### src/rtl/fpga_fabric_pkg.sv
// Shared sizes, state encoding and lane-select type for the lane-serial adder fabric.
package fpga_fabric_pkg;

  localparam int LANE_W    = 2;
  localparam int NUM_LANES = 4;
  localparam int DATA_W    = LANE_W * NUM_LANES;

  typedef logic [1:0] lane_sel_t;

  typedef enum logic [0:0] {
    RUN  = 1'b0,
    DONE = 1'b1
  } state_e;

endpackage

### src/rtl/fpga_lane_cell.sv
// One programmable lane: routes an A and a B source lane through 4:1 muxes and adds them with carry.
module fpga_lane_cell
  import fpga_fabric_pkg::*;
(
  input  logic [DATA_W-1:0] a_word,
  input  logic [DATA_W-1:0] b_word,
  input  lane_sel_t         sel,
  input  logic              cin,
  output logic [LANE_W-1:0] s,
  output logic              cout
);

  logic [LANE_W-1:0] a_lane;
  logic [LANE_W-1:0] b_lane;
  logic [LANE_W:0]   total;

  always_comb begin
    a_lane = a_word[{sel, 1'b0} +: LANE_W];
    b_lane = b_word[{sel, 1'b0} +: LANE_W];
    total  = {1'b0, a_lane} + {1'b0, b_lane} + {{LANE_W{1'b0}}, cin};
    s      = total[LANE_W-1:0];
    cout   = total[LANE_W];
  end

endmodule

### src/rtl/fpga_fabric.sv
// Lane-serial 8-bit adder with BitFile-programmed operand routing; one lane per clock, LSB lane first.
// Optional done output is enabled by defining FPGA_FABRIC_DONE_EN.
//
// state | meaning
// RUN   | computing lane lane_idx (0..3), one lane per rising edge
// DONE  | sum and C_Out hold until the next reset
module fpga_fabric
  import fpga_fabric_pkg::*;
(
  input  logic              clock,
  input  logic              reset,
  input  logic [DATA_W-1:0] BitFile,
  input  logic [DATA_W-1:0] input_1,
  input  logic [DATA_W-1:0] input_2,
  output logic [DATA_W-1:0] sum,
`ifdef FPGA_FABRIC_DONE_EN
  output logic              done,
`endif
  output logic              C_Out
);

  state_e            state;
  lane_sel_t         lane_idx;
  logic              carry;
  lane_sel_t         lane_src;
  logic [LANE_W-1:0] cell_s;
  logic              cell_c;
  logic              last_lane;

  assign lane_src  = BitFile[{lane_idx, 1'b0} +: LANE_W];
  assign last_lane = (lane_idx == lane_sel_t'(NUM_LANES - 1));

  // A single cell is time-multiplexed across all lanes.
  fpga_lane_cell u_cell (
    .a_word (input_1),
    .b_word (input_2),
    .sel    (lane_src),
    .cin    (carry),
    .s      (cell_s),
    .cout   (cell_c)
  );

  always_ff @(posedge clock or negedge reset) begin
    if (!reset) begin
      state    <= RUN;
      lane_idx <= '0;
      carry    <= 1'b0;
      sum      <= '0;
      C_Out    <= 1'b0;
    end else begin
      case (state)
        RUN: begin
          sum[{lane_idx, 1'b0} +: LANE_W] <= cell_s;
          carry    <= cell_c;
          lane_idx <= lane_sel_t'(lane_idx + 1'b1);
          if (last_lane) begin
            C_Out <= cell_c;
            state <= DONE;
          end
        end
        default: ;
      endcase
    end
  end

`ifdef FPGA_FABRIC_DONE_EN
  always_ff @(posedge clock or negedge reset) begin
    if (!reset)
      done <= 1'b0;
    else if (state == RUN && last_lane)
      done <= 1'b1;
  end
`endif

endmodule

### config.mk
export PLATFORM = asap7
export DESIGN_NAME = fpga_fabric
export DESIGN_NICKNAME = d
export VERILOG_FILES = /design/src/rtl/fpga_fabric_pkg.sv /design/src/rtl/fpga_lane_cell.sv /design/src/rtl/fpga_fabric.sv
export SDC_FILE = /design/constraint.sdc
export NUM_CORES = 1
export LEC_CHECK = 0
export ABC_AREA = 1
export BUFFER_PORTS_ARGS = -buffer_cell BUFx2_ASAP7_75t_R
export CORE_UTILIZATION = 45
export CORNER = BC
export CTS_BUF_LIST = BUFx4_ASAP7_75t_R BUFx8_ASAP7_75t_R
export DETAILED_ROUTE_END_ITERATION = 10
export PLACE_DENSITY = 0.69
export SYNTH_ARGS = -nofsm -noshare
export SYNTH_HDL_FRONTEND = slang
export SYNTH_SLANG_ARGS = --single-unit
### constraint.sdc
# times in ps, capacitances in fF
create_clock -name clock -period 804 [get_ports clock]
set_input_delay 80.4 -clock clock [delete_from_list [all_inputs] [get_ports clock]]
set_output_delay 80.4 -clock clock [all_outputs]
set_load 1 [all_outputs]
# --- Yosys cells after proc, flatten, opt, wreduce, memory -nomap -nowiden ---
# Index checks and enable logic that the tools add are counted.
word_totals:
  mem_count: 0
  inputBits: 26
  latchBits: 0
  wordCells: 20
  register_bits: 13
  mem_bits_rw: 0
  rom_bits: 0
  out_inout_bits: 9
op_classes:
  n_addsub: 4
  order_cmp: 0
  bitwise_logic: 1
  n_reduce_logical: 1
  n_eq_ne: 1
  mux: 3
  n_mul: 0
  n_shift: 5
  div: 0
op_table:
  columns: ["op", "count"]
  rows:
  - ["$shiftx A8 B4 Y2", 3]
  - ["$bwmux W8", 1]
  - ["$shift A2 B5 Y8 const A", 1]
  - ["$shiftx A2 B5 Y8", 1]
  - ["$neg A3 Y5", 1]
  - ["$add A2 B2 Y3", 1]
  - ["$add A3 B1 Y3", 1]
  - ["$add A2 B1 Y2 const B", 1]
  - ["$eq A2 B2 Y1 const B", 1]
  - ["$mux W1", 2]
  - ["$reduce_and A2 Y1", 1]
  - ["$not A1 Y1", 1]

# --- Depth between registers and ports, before layout ---
# Gate-level depths: netlist of the first run.
logic_depth:
  word_depth: 6
  mapped_depth: 13
  depth_no_buf: 12

# --- By module ---
# From an unflattened synthesis of the first run, not the netlist that was laid out.
unflattened:
  cells_unflattened: 139
  hier_area_um2: 17.175
by_module_without_submodules:
  columns: ["mod", "seq_area_each_um2", "instances", "cells_each", "area_per_inst_um2"]
  rows:
  - ["fpga_fabric", 4.928, 1, 89, 12.685]
  - ["fpga_lane_cell", 0.000, 1, 50, 4.491]

# --- Worst setup path before layout of the first run ---
# OpenSTA, ideal clock, no wires.
synth_timing:
  path_type: "input port to flip-flop"
  start: "in BitFile[2]"
  end: "reg sum[5]"
  arrival_time_ps: 266.3
  path_buffers: 0
  setup_ps: 14.8
  t_required_ps: 789.2
  cell_stages: 11
  slack_ps: 522.9
  cell_sequence: "INVx1 -> NOR2x1 -> OAI21x1 -> AOI21x1 -> OAI21x1 -> NAND2x1 -> FAx1 -> FAx1 -> INVx1 -> NOR2x1 -> AO21x1"
synth_via:
  elab_chain_len: 6
  elab_cells_between_ends: 7
  classes_between: "add/sub: 2; shift: 4; mux: 1"
synth_lines:
  columns: ["element", "line_no", "source"]
  rows:
  - ["start, declared", "fpga_fabric.sv:12", "input logic [DATA_W-1:0] BitFile,"]
  - ["$shiftx A8 B4 Y2 *", "fpga_fabric.sv:30", "assign lane_src = BitFile[{lane_idx, 1'b0} +: LANE_W];"]
  - ["$shiftx A8 B4 Y2 (on tied branches)", "fpga_lane_cell.sv:18, fpga_lane_cell.sv:19", null]
  - ["$add A2 B2 Y3 *", "fpga_lane_cell.sv:20", "total = {1'b0, a_lane} + {1'b0, b_lane} + {{LANE_W{1'b0}}, cin};"]
  - ["$add A3 B1 Y3 *", "fpga_lane_cell.sv:20", null]
  - ["$shiftx A2 B5 Y8 *", "fpga_fabric.sv:53", "sum[{lane_idx, 1'b0} +: LANE_W] <= cell_s;"]
  - ["$bwmux W8 *", "fpga_fabric.sv:53", null]
  - ["end signal, assigned by index", "fpga_fabric.sv:53", null]
  - ["end, declared", "fpga_fabric.sv:15", "output logic [DATA_W-1:0] sum,"]
# Mark *: on every way between the ends. The rest lies on a longest branch, timed or not.
# A chain may end at the register's enable or synchronous reset.

# --- Worst setup path in the final report of the first run ---
layout_timing:
  start: "reg lane_idx[0]"
  end: "reg sum[5]"
layout_via:
  elab_chain_len: 6
  elab_cells_between_ends: 9
  classes_between: "add/sub: 3; shift: 5; mux: 1"
layout_lines:
  columns: ["element", "line_no", "source"]
  rows:
  - ["start, declared", "fpga_fabric.sv:23", "lane_sel_t lane_idx;"]
  - ["start signal, assigned", "fpga_fabric.sv:55", "lane_idx <= lane_sel_t'(lane_idx + 1'b1);"]
  - ["$shiftx A8 B4 Y2", "fpga_fabric.sv:30", null]
  - ["$shiftx A8 B4 Y2 (on tied branches)", "fpga_lane_cell.sv:18, fpga_lane_cell.sv:19", null]
  - ["$add A2 B2 Y3", "fpga_lane_cell.sv:20", null]
  - ["$add A3 B1 Y3", "fpga_lane_cell.sv:20", null]
  - ["$shiftx A2 B5 Y8", "fpga_fabric.sv:53", null]
  - ["$bwmux W8 *", "fpga_fabric.sv:53", null]
# Marked as above.

==> run_results.csv, run 1 <==
group,metric,value,unit
status,outcome,"completed",
global_routing,grt_overflow_total,0,
global_routing,grt_max_degree,14,
timing,max-slew-margin-rel,69.8,%
timing,fin_crit_sh,42.8,%
final_layout,final_cell_area,20.1,um2
synthesis,synth_top_area_cell,"DFFASRHQNx1",
global_routing,grt_pass1_wl,482,um
setup_path,start_kind,"flop",
floorplan,boundaryPins,35,
synthesis,ys_types,22,
timing,fin_setup_tns,0,ps
routing,remaining_drc_errors,0,
final_layout,mostFrequentLayoutCells,"BUFx2, INVx1, NOR2x1, NAND2x1",
synthesis,synthTopCellsByArea,"DFFASRHQNx1, NOR2x1, OAI21x1, NAND2x1, AOI21x1",
timing,finalHoldViolations,0,
routing,drt-m2-wl,93,um
power_and_ir_drop,peakVddDrop,1.44,mV
synthesis,synth_top_area_share,30.6,%
routing,vias,1119,
clocking,clkLatencyLatePin,36,ps
synthesis,ys_seq_elements,13,
placed_design,place_area,19.7,um2
routing,wl_m3,126,um
clocking,ctsHoldBuffers,0,
clocking,cts_max_level,1,
clocking,cts_resized,0,
clocking,cts.sinks,13,
placed_design,gp_congestion,0.462,
setup_path,critPathKind,"reg -> reg",
floorplan,dieArea,63.6,um2
synthesis,synth_seq_area_share,30.6,%
placed_design,port_buffers,34,
synthesis,yosysWarnings,1,
global_routing,first_global_vias,1220,
setup_path,end_kind,"flop",
clocking,clk_pin_slew,13,ps
clocking,cts-buffers-inserted,3,
routing,drt.antenna.violating_nets,0,
power_and_ir_drop,leakage,9.91,nW
floorplan,initial_core_util,47.7,%
timing,tightestPinTransition,96.6,ps
floorplan,dieWidth,7.98,um
routing,wl_m4,29,um
hold_path,min_path_type,"in -> async",
synthesis,synthesis.area,16.1,um2
timing,finClkSkew,1.29,ps
timing,setup_viol,0,
routing,firstDrtPassIters,2,
routing,routedWlPerCell,1.24,um
power_and_ir_drop,pwr_density_cell,4100,mW/mm2
final_layout,area.growth.synth_to_final,24.7,%
final_layout,diodes,0,
routing,drt-initial-drc-count,10,
timing,layout_min_cycle_time,344,ps
timing,fmax,2910,MHz
clocking,ctsRootBufferMaster,"BUFx4",
final_layout,drive_above_1_share,29.7,%
routing,routed_via_density,5.23,
setup_path,required,837,ps
synthesis,netlist_instances,127,
flow_run,max_cap_viol_count,0,
global_routing,grtUsageTotal,6.01,%
clocking,cts_buffer_depth,2,
floorplan,num_rows,21,
floorplan,dieHeight,7.98,um
final_layout,fillers,194,
final_layout,num-nets-final,201,
clocking,post-cts-setup-buffers,0,
routing,routed_wl,265,um
clocking,cts_tree,"done",
placed_design,hpwl,237,um
synthesis,syn_avg_cell_area,0.127,um2
setup_path,cp.arrival,377,ps
timing,drv_slew,0,
timing,rsz0062_at_grt,"no",
final_layout,final_common_cell,"BUFx2",
setup_path,critPathMaxFanout,11,
floorplan,core_area,33.7,um2
sequential cells by signal (all words and copies together) (netlist names):
signal,flops
sum,8
lane_idx,2
C_Out,1
carry,1
state,1
worst max-delay path, stage by stage (launching register included):
cell	delay, ps
DFFASRHQNx1	78
INVx1	34
NAND2x1	11
AOI21x1	40
NOR3x1	23
OAI21x1	12
NAND2x1	11
FAx1	23
FAx1	54
INVx1	21
NOR2x1	12
AO21x1	17
through the flow:
step / power [W] / hold slack (ps) / setup WS [ps] / util (%) / std cells
3_5_place_dp: 0.0000636 / 48.4 / 461 / 58.4 / 210
6_report: 0.0000823 / 46.9 / 460 / 59.6 / 214
3_3_place_gp: 0.0000633 / 47.6 / 468 / 58.4 / 210
4_1_cts: 0.0000831 / 46.8 / 460 / 59.6 / 214
5_1_grt: 0.0000853 / 47.2 / 447 / 59.6 / 214
2_1_floorplan: 0.0000525 / 48.0 / 523 / - / 139
power by group:
part	total [W]	internal [W]	switching [W]
clock network	0.0000195	0.0000118	0.00000771
logic	0.0000317	0.0000156	0.0000161
registers	0.0000311	0.0000281	0.00000306
logic make-up after synthesis:
kind of cell	Yosys count	synth area share (%)
and+or+nand+nor	47	31.9
AOI/OAI and AO/OA	33	22.5
buffers and inverters	30	11.2
DFF	13	30.6
adders and majority gates	2	2.54
xor gates and xnor gates	1	0.997
other	1	0.272
area by class of cell:
type	count	area [um2]	share of cell area [%]
Timing Repair Buffer	34	2.48	12.4
Clock buffer	4	0.408	2.03
Sequential cell	13	4.93	24.6
Tie cell	13	0.569	2.83
Inverter	25	1.14	5.67
Tap cell	42	1.22	6.10
Multi-Input combinational cell	83	9.32	46.4
per-layer routing:
layer | part of all wire, % | vias up | GRT usage (%)
M1 | - | 464 | -
M7 | 0 | - | 0
M3 | 48 | 61 | 11.7
M5 | 6.0 | 0 | 2.16
M6 | 0 | 0 | 0
M4 | 11 | 22 | 3.55
M2 | 35 | 572 | 12.3
final timing paths:
kind | startpoint | end | slack (ps) | depth (start not counted)
worst max-delay path | lane_idx[0] | sum[5] | 460 | 11
worst min-delay path | reset | sum[5] | 47 | 1
worst max register to register | lane_idx[0] | sum[5] | 460 | 11
worst min register to register | sum[0] | sum[0] | 48 | 2
max in group asynchronous | reset | state | 748 | 1
min in group clock | sum[0] | sum[0] | 48 | 2
cells in the mapped netlist (all sizes together):
cell type	instances
AND2	4
NAND2	17
OAI22	1
NAND3	2
XNOR2	1
OAI21	11
BUF	5
FA	2
TIEHI	1
NOR3	4
AND3	1
AOI21	10
AO21	10
INV	25
AOI22	1
DFFASRHQN	13
NOR2	19
No activity file was read; power rests on OpenSTA's default activity.
==> inputs of run 2 (changes only) <==
--- a/config.mk
+++ b/config.mk
@@ -5,13 +5,13 @@
 export SDC_FILE = /design/constraint.sdc
 export NUM_CORES = 1
 export LEC_CHECK = 0
-export ABC_AREA = 1
+export ABC_AREA = 0
 export BUFFER_PORTS_ARGS = -buffer_cell BUFx2_ASAP7_75t_R
 export CORE_UTILIZATION = 45
 export CORNER = BC
 export CTS_BUF_LIST = BUFx4_ASAP7_75t_R BUFx8_ASAP7_75t_R
 export DETAILED_ROUTE_END_ITERATION = 10
-export PLACE_DENSITY = 0.69
+export PLACE_DENSITY = 0.71
 export SYNTH_ARGS = -nofsm -noshare
 export SYNTH_HDL_FRONTEND = slang
 export SYNTH_SLANG_ARGS = --single-unit
==> constraint.sdc (replaced) <==
# times in ps, capacitances in fF
create_clock -name clock -period 320 [get_ports clock]
set_input_delay 32 -clock clock [delete_from_list [all_inputs] [get_ports clock]]
set_output_delay 32 -clock clock [all_outputs]
set_load 1 [all_outputs]
==> run_results.csv, run 2 <==
group,metric,value,unit
flow_run,max_cap_viol_count,0,
setup_path,end_kind,"flop",
timing,fin_crit_sh,92.4,%
synthesis,synthTopCellsByArea,"DFFASRHQNx1, OA21x2, AOI21x1, AOI211x1, AO21x1",
setup_path,critPathKind,"reg -> reg",
routing,vias,971,
timing,max-slew-margin-rel,80.6,%
floorplan,dieWidth,7.34,um
synthesis,ys_seq_elements,13,
final_layout,largest_register_ffs,8,
timing,finClkSkew,1.32,ps
placed_design,place_area,16.5,um2
synthesis,synth_top_area_share,38.4,%
timing,finalHoldViolations,0,
setup_path,slowest_stage,"DFFASRHQNx1",
clocking,cts_buffer_depth,2,
synthesis,ys_types,22,
routing,routed_via_density,5.39,
global_routing,grt_pass1_wl,397,um
final_layout,final_common_cell,"BUFx2",
final_layout,diodes,0,
global_routing,first_global_vias,1009,
floorplan,dieHeight,7.34,um
synthesis,async_flop_share,100,%
timing,tightestPinTransition,62.1,ps
synthesis,syn_avg_cell_area,0.137,um2
synthesis,synthFlopType,"DFFASRHQNx1",
clocking,clk_pin_slew,13,ps
clocking,cts_tree,"done",
global_routing,grt_overflow_total,0,
placed_design,port_buffers,34,
timing,rsz0062_at_grt,"no",
setup_path,required,343,ps
clocking,ctsRootBufferMaster,"BUFx4",
clocking,cts_max_level,1,
setup_path,cp.arrival,319,ps
final_layout,regMostFlops,"sum",
final_layout,mostFrequentLayoutCells,"BUFx2, INVx1, DFFASRHQNx1, TIEHIx1, OA21x2",
global_routing,grt_max_degree,14,
clocking,cts_resized,0,
routing,drt.antenna.violating_nets,0,
routing,firstDrtPassIters,2,
timing,setup_viol,0,
setup_path,path_cells,"INVx3, OA211x2, NOR2x2, AOI211x1, AOI21x1, FAx1, FAx1, OA21x2",
power_and_ir_drop,leakage,8.08,nW
setup_path,crit_family,"compound AO/OA/AOI/OAI gates",
floorplan,dieArea,53.9,um2
final_layout,largestRegisters,"sum x8, lane_idx x2",
hold_path,min_path_type,"in -> async",
floorplan,num_rows,19,
setup_path,path_buf_inv,1,
synthesis,synth_commonest_cells,"INVx1, DFFASRHQNx1, OA21x2",
floorplan,boundaryPins,35,
synthesis,yosysMostFrequentCell,"INVx1",
synthesis,synth_seq_area_share,38.4,%
synthesis,netlist_instances,94,
routing,routedWlPerCell,1.30,um
routing,routed_wl,234,um
final_layout,num-nets-final,171,
setup_path,critical-path-max-stage-delay,61,ps
timing,fmax,3380,MHz
synthesis,synth_top_area_cell,"DFFASRHQNx1",
synthesis,yosysWarnings,1,
placed_design,hpwl,204,um
final_layout,final_cell_area,17.0,um2
clocking,clkLatencyLatePin,36,ps
setup_path,critPathMaxFanout,9,
timing,layout_min_cycle_time,296,ps
setup_path,start_kind,"flop",
timing,hold_slack,8.55,ps
global_routing,grtUsageTotal,5.95,%
timing,fin_setup_tns,0,ps
clocking,cts-buffers-inserted,3,
power_and_ir_drop,peakVddDrop,6.71,mV
setup_path,crit_path_frequent_cell,"FAx1",
placed_design,gp_congestion,0.465,
final_layout,area.growth.synth_to_final,32.5,%
synthesis,synthesis.area,12.8,um2
timing,drv_slew,0,
power_and_ir_drop,pwr_density_cell,12500,mW/mm2
final_layout,postLayoutCoreUtil,62.7,%
floorplan,core_area,27.1,um2
status,outcome,"completed",
clocking,cts.sinks,13,
routing,drt-initial-drc-count,22,
routing,remaining_drc_errors,0,
final_layout,drive_above_1_share,45.1,%
floorplan,initial_core_util,47.3,%
run 2: changes by cell type in the layout (fill, tap and decap cells not counted), sizes merged, moves of 3 or more:
cell | before | now
OAI21 | 11 | 2
NAND2 | 17 | 7
AND2 | 4 | 1
OA21 | 0 | 12
OA211 | 0 | 3
AND3 | 1 | 4
BUF | 38 | 41
INV | 25 | 15
AOI211 | 0 | 4
NOR2 | 19 | 6
AOI21 | 10 | 7
NOR3 | 4 | 0
run 2: report_power, final:
group	total, W	switching [W]	internal [W]	leakage [nW]
combinational	0.0000811	0.0000367	0.0000444	6.25
clock	0.0000491	0.0000194	0.0000297	0.304
sequential	0.0000827	0.00000840	0.0000743	1.52
total	0.000213	0.0000645	0.000148	8.08
run 2: metal layers:
metal | wire [um] | vias to the layer above | global-route usage, %
M2 | 79 | 509 | 11.1
M1 | - | 387 | -
M6 | 0 | 0 | 0
M5 | 27 | 0 | 3.95
M4 | 17 | 27 | 2.90
M3 | 109 | 48 | 11.5
M7 | 0 | - | 0
run 2: final cells by class:
| cell class | count | area, um2 |
|---|---|---|
| fill | 166 | 10.1 |
| multi-input combinational | 60 | 6.59 |
| sequential | 13 | 4.93 |
| timing repair buffer | 37 | 2.73 |
| tap | 38 | 1.11 |
| inverter | 15 | 0.685 |
| tie | 13 | 0.569 |
| clock buffer | 4 | 0.408 |
run 2: path summary, 6_finish.rpt:
path | startpoint | endpoint | slack, ps | cells past startpoint
min | reset | sum[6] | 9 | 2
max | lane_idx[0] | sum[3] | 24 | 8
max in group asynchronous | reset | sum[1] | 300 | 2
min in group clock | sum[2] | sum[2] | 40 | 1
min reg2reg | sum[2] | sum[2] | 40 | 1
max reg2reg | lane_idx[0] | sum[3] | 24 | 8
run 2: worst register-to-register path: cells and delay by family, from the launching register on:
kind                       cells  stage delay, ps
adders and majority gates      2              79
and+or+nand+nor                1              24
buffers and inverters          1              11
AOI/OAI and AO/OA              4             108
DFF                            1              61
run 2: through the flow:
step	power [W]	worst slack [ps]	cells
final	0.000213	24.3	180
after global routing	0.000220	11.1	180
after CTS	0.000215	23.2	180
after detailed placement	0.000166	25.1	175
after global placement	0.000165	28.4	175
after floorplan	0.000135	34.1	106
run 2: timing repair:
item	CTS	global route
hold buffers	1	0
hold endpoints to repair	13	0
setup buffers	0	0
run 2: logic make-up after synthesis:
family                   synth area share, %
other                                  0.341
adder cells (fa/ha/maj)                 3.18
buffers and inverters                   9.99
AND/OR/NAND/NOR                         13.4
XOR/XNOR                                2.50
flip-flops                              38.4
AO/OA/AOI/OAI                           32.2
==> inputs of run 3 (changes only) <==
--- a/config.mk
+++ b/config.mk
@@ -6,7 +6,7 @@
 export NUM_CORES = 1
 export LEC_CHECK = 0
 export ABC_AREA = 0
-export BUFFER_PORTS_ARGS = -buffer_cell BUFx2_ASAP7_75t_R
+export BUFFER_PORTS_ARGS = -buffer_cell BUFx4_ASAP7_75t_R
 export CORE_UTILIZATION = 45
 export CORNER = BC
 export CTS_BUF_LIST = BUFx4_ASAP7_75t_R BUFx8_ASAP7_75t_R
==> run_results.csv, run 3 (synthesized netlist as in run 2, its figures left out) <==
group,metric,value,unit
status,outcome,"completed",
timing,tightestPinTransition,63.9,ps
setup_path,r2r_start,"lane_idx[0]",
clocking,cts_tree,"done",
setup_path,cp.arrival,321,ps
clocking,cts.sinks,13,
power_and_ir_drop,switching_power,0.0000642,W
hold_path,min_path_type,"in -> async",
setup_path,required,343,ps
timing,drv_slew,0,
floorplan,boundaryPins,35,
setup_path,slowest_stage,"DFFASRHQNx1",
routing,drt.antenna.violating_nets,0,
clocking,ctsRootBufferMaster,"BUFx4",
final_layout,diodes,0,
routing,drt-m2-wl,75,um
timing,rsz0062_at_grt,"no",
flow_run,max_cap_viol_count,0,
final_layout,regMostFlops,"sum",
power_and_ir_drop,combPwrFrac,41.7,%
routing,remaining_drc_errors,0,
global_routing,grt_pass1_wl,391,um
floorplan,dieWidth,7.34,um
routing,routedWlPerCell,1.27,um
global_routing,grt_overflow_total,0,
power_and_ir_drop,power,0.000226,W
global_routing,grtUsageTotal,5.86,%
power_and_ir_drop,pwr_density_cell,12600,mW/mm2
placed_design,hpwl,195,um
clocking,clk_pin_slew,13,ps
power_and_ir_drop,pwr-share-clk,21.8,%
timing,fin_crit_sh,93.3,%
power_and_ir_drop,leakage,9.19,nW
routing,drt-initial-drc-count,7,
power_and_ir_drop,p_int,0.000162,W
floorplan,dieHeight,7.34,um
timing,finClkSkew,1.43,ps
setup_path,path_depth,8,
setup_path,critPathLaunch,"lane_idx[0]",
setup_path,start_kind,"flop",
routing,vias,951,
setup_path,critical-path-max-stage-delay,62,ps
final_layout,num-nets-final,171,
timing,finalHoldViolations,0,
setup_path,reg2reg_depth,8,
clocking,clkLatencyLatePin,36,ps
final_layout,final_common_cell,"BUFx4",
placed_design,port_buffers,34,
power_and_ir_drop,peakVddDrop,8.00,mV
setup_path,path_buf_inv,1,
final_layout,largest_register_ffs,8,
setup_path,path_cells,"INVx3, OA211x2, NOR2x2, AOI211x1, AOI21x1, FAx1, FAx1, OA21x2",
routing,wl_m4,23,um
timing,layout_min_cycle_time,298,ps
power_and_ir_drop,seqPwrFrac,36.5,%
placed_design,gp_congestion,0.477,
clocking,cts_buffer_depth,2,
setup_path,crit_family,"compound AO/OA/AOI/OAI gates",
global_routing,grt_max_degree,14,
floorplan,initial_core_util,47.3,%
final_layout,largestRegisters,"sum x8, lane_idx x2",
final_layout,drive_above_1_share,45.1,%
timing,max-slew-margin-rel,80.0,%
timing,hold_slack,7.40,ps
routing,routed_wl,228,um
clocking,cts_max_level,1,
floorplan,num_rows,19,
setup_path,end_kind,"flop",
final_layout,area.growth.synth_to_final,40.2,%
routing,firstDrtPassIters,2,
timing,setup_viol,0,
setup_path,critPathKind,"reg -> reg",
setup_path,crit_path_frequent_cell,"FAx1",
final_layout,fillers,162,
floorplan,dieArea,53.9,um2
final_layout,mostFrequentLayoutCells,"BUFx4, INVx1, DFFASRHQNx1, TIEHIx1, OA21x2",
setup_path,critPathMaxFanout,9,
timing,fmax,3350,MHz
timing,fin_setup_tns,0,ps
floorplan,core_area,27.1,um2
power_and_ir_drop,swShare,28.4,%
clocking,cts-buffers-inserted,3,
routing,routed_via_density,5.28,
global_routing,first_global_vias,977,
routing,wl_m3,109,um
run 3: power groups by stage:
stage,Clock [W],Combinational [W],Sequential (W)
2_1_floorplan,0,0.0000520,0.0000831
3_3_place_gp,0,0.0000947,0.0000837
3_5_place_dp,0,0.0000949,0.0000838
4_1_cts,0.0000501,0.0000957,0.0000826
5_1_grt,0.0000513,0.0000989,0.0000830
6_report,0.0000492,0.0000944,0.0000825
run 3: timing repair:
item                                   CTS  global route
resized for setup                        0             0
setup buffers                            0             0
hold buffers                             1             0
endpoints found under the hold margin   13             0
run 3: area by class of cell:
cell class              count  area (um2)  share of cell area (%)
inverters                  15       0.685                    3.81
clock buffers               4       0.408                    2.27
flip-flops and latches     13        4.93                    27.4
tie cells                  13       0.569                    3.16
multi-input cells          60        6.59                    36.6
repair buffers             37        3.72                    20.6
well taps                  38        1.11                    6.15
run 3: worst paths after layout:
check	endpoint	slack, ps
max	sum[3]	22
min	C_Out	7
max reg2reg	sum[3]	22
min reg2reg	sum[2]	40
max in group asynchronous	sum[0]	301
min in group clock	sum[2]	40
run 3: routing by layer:
metal / vias up / GRT usage [%] / part of all wire [%]
M3: 61 / 11.4 / 48
M2: 476 / 11.4 / 33
M4: 27 / 2.98 / 10
M1: 387 / - / -
M7: - / 0 / 0
M5: 0 / 3.13 / 8.3
M6: 0 / 0 / 0
run 3: metrics by stage:
| stage | std cells | instance area [um2] | setup slack, ps | utilization (%) |
|---|---|---|---|---|
| final | 180 | 18.0 | 21.5 | 66.3 |
| after global routing | 180 | 18.0 | 9.55 | 66.3 |
| after CTS | 180 | 18.0 | 20.4 | 66.3 |
| after detailed placement | 175 | 17.5 | 24.0 | 64.6 |
| after global placement | 175 | 17.5 | 28.0 | 64.6 |
| after floorplan | 106 | 13.4 | 34.1 | - |
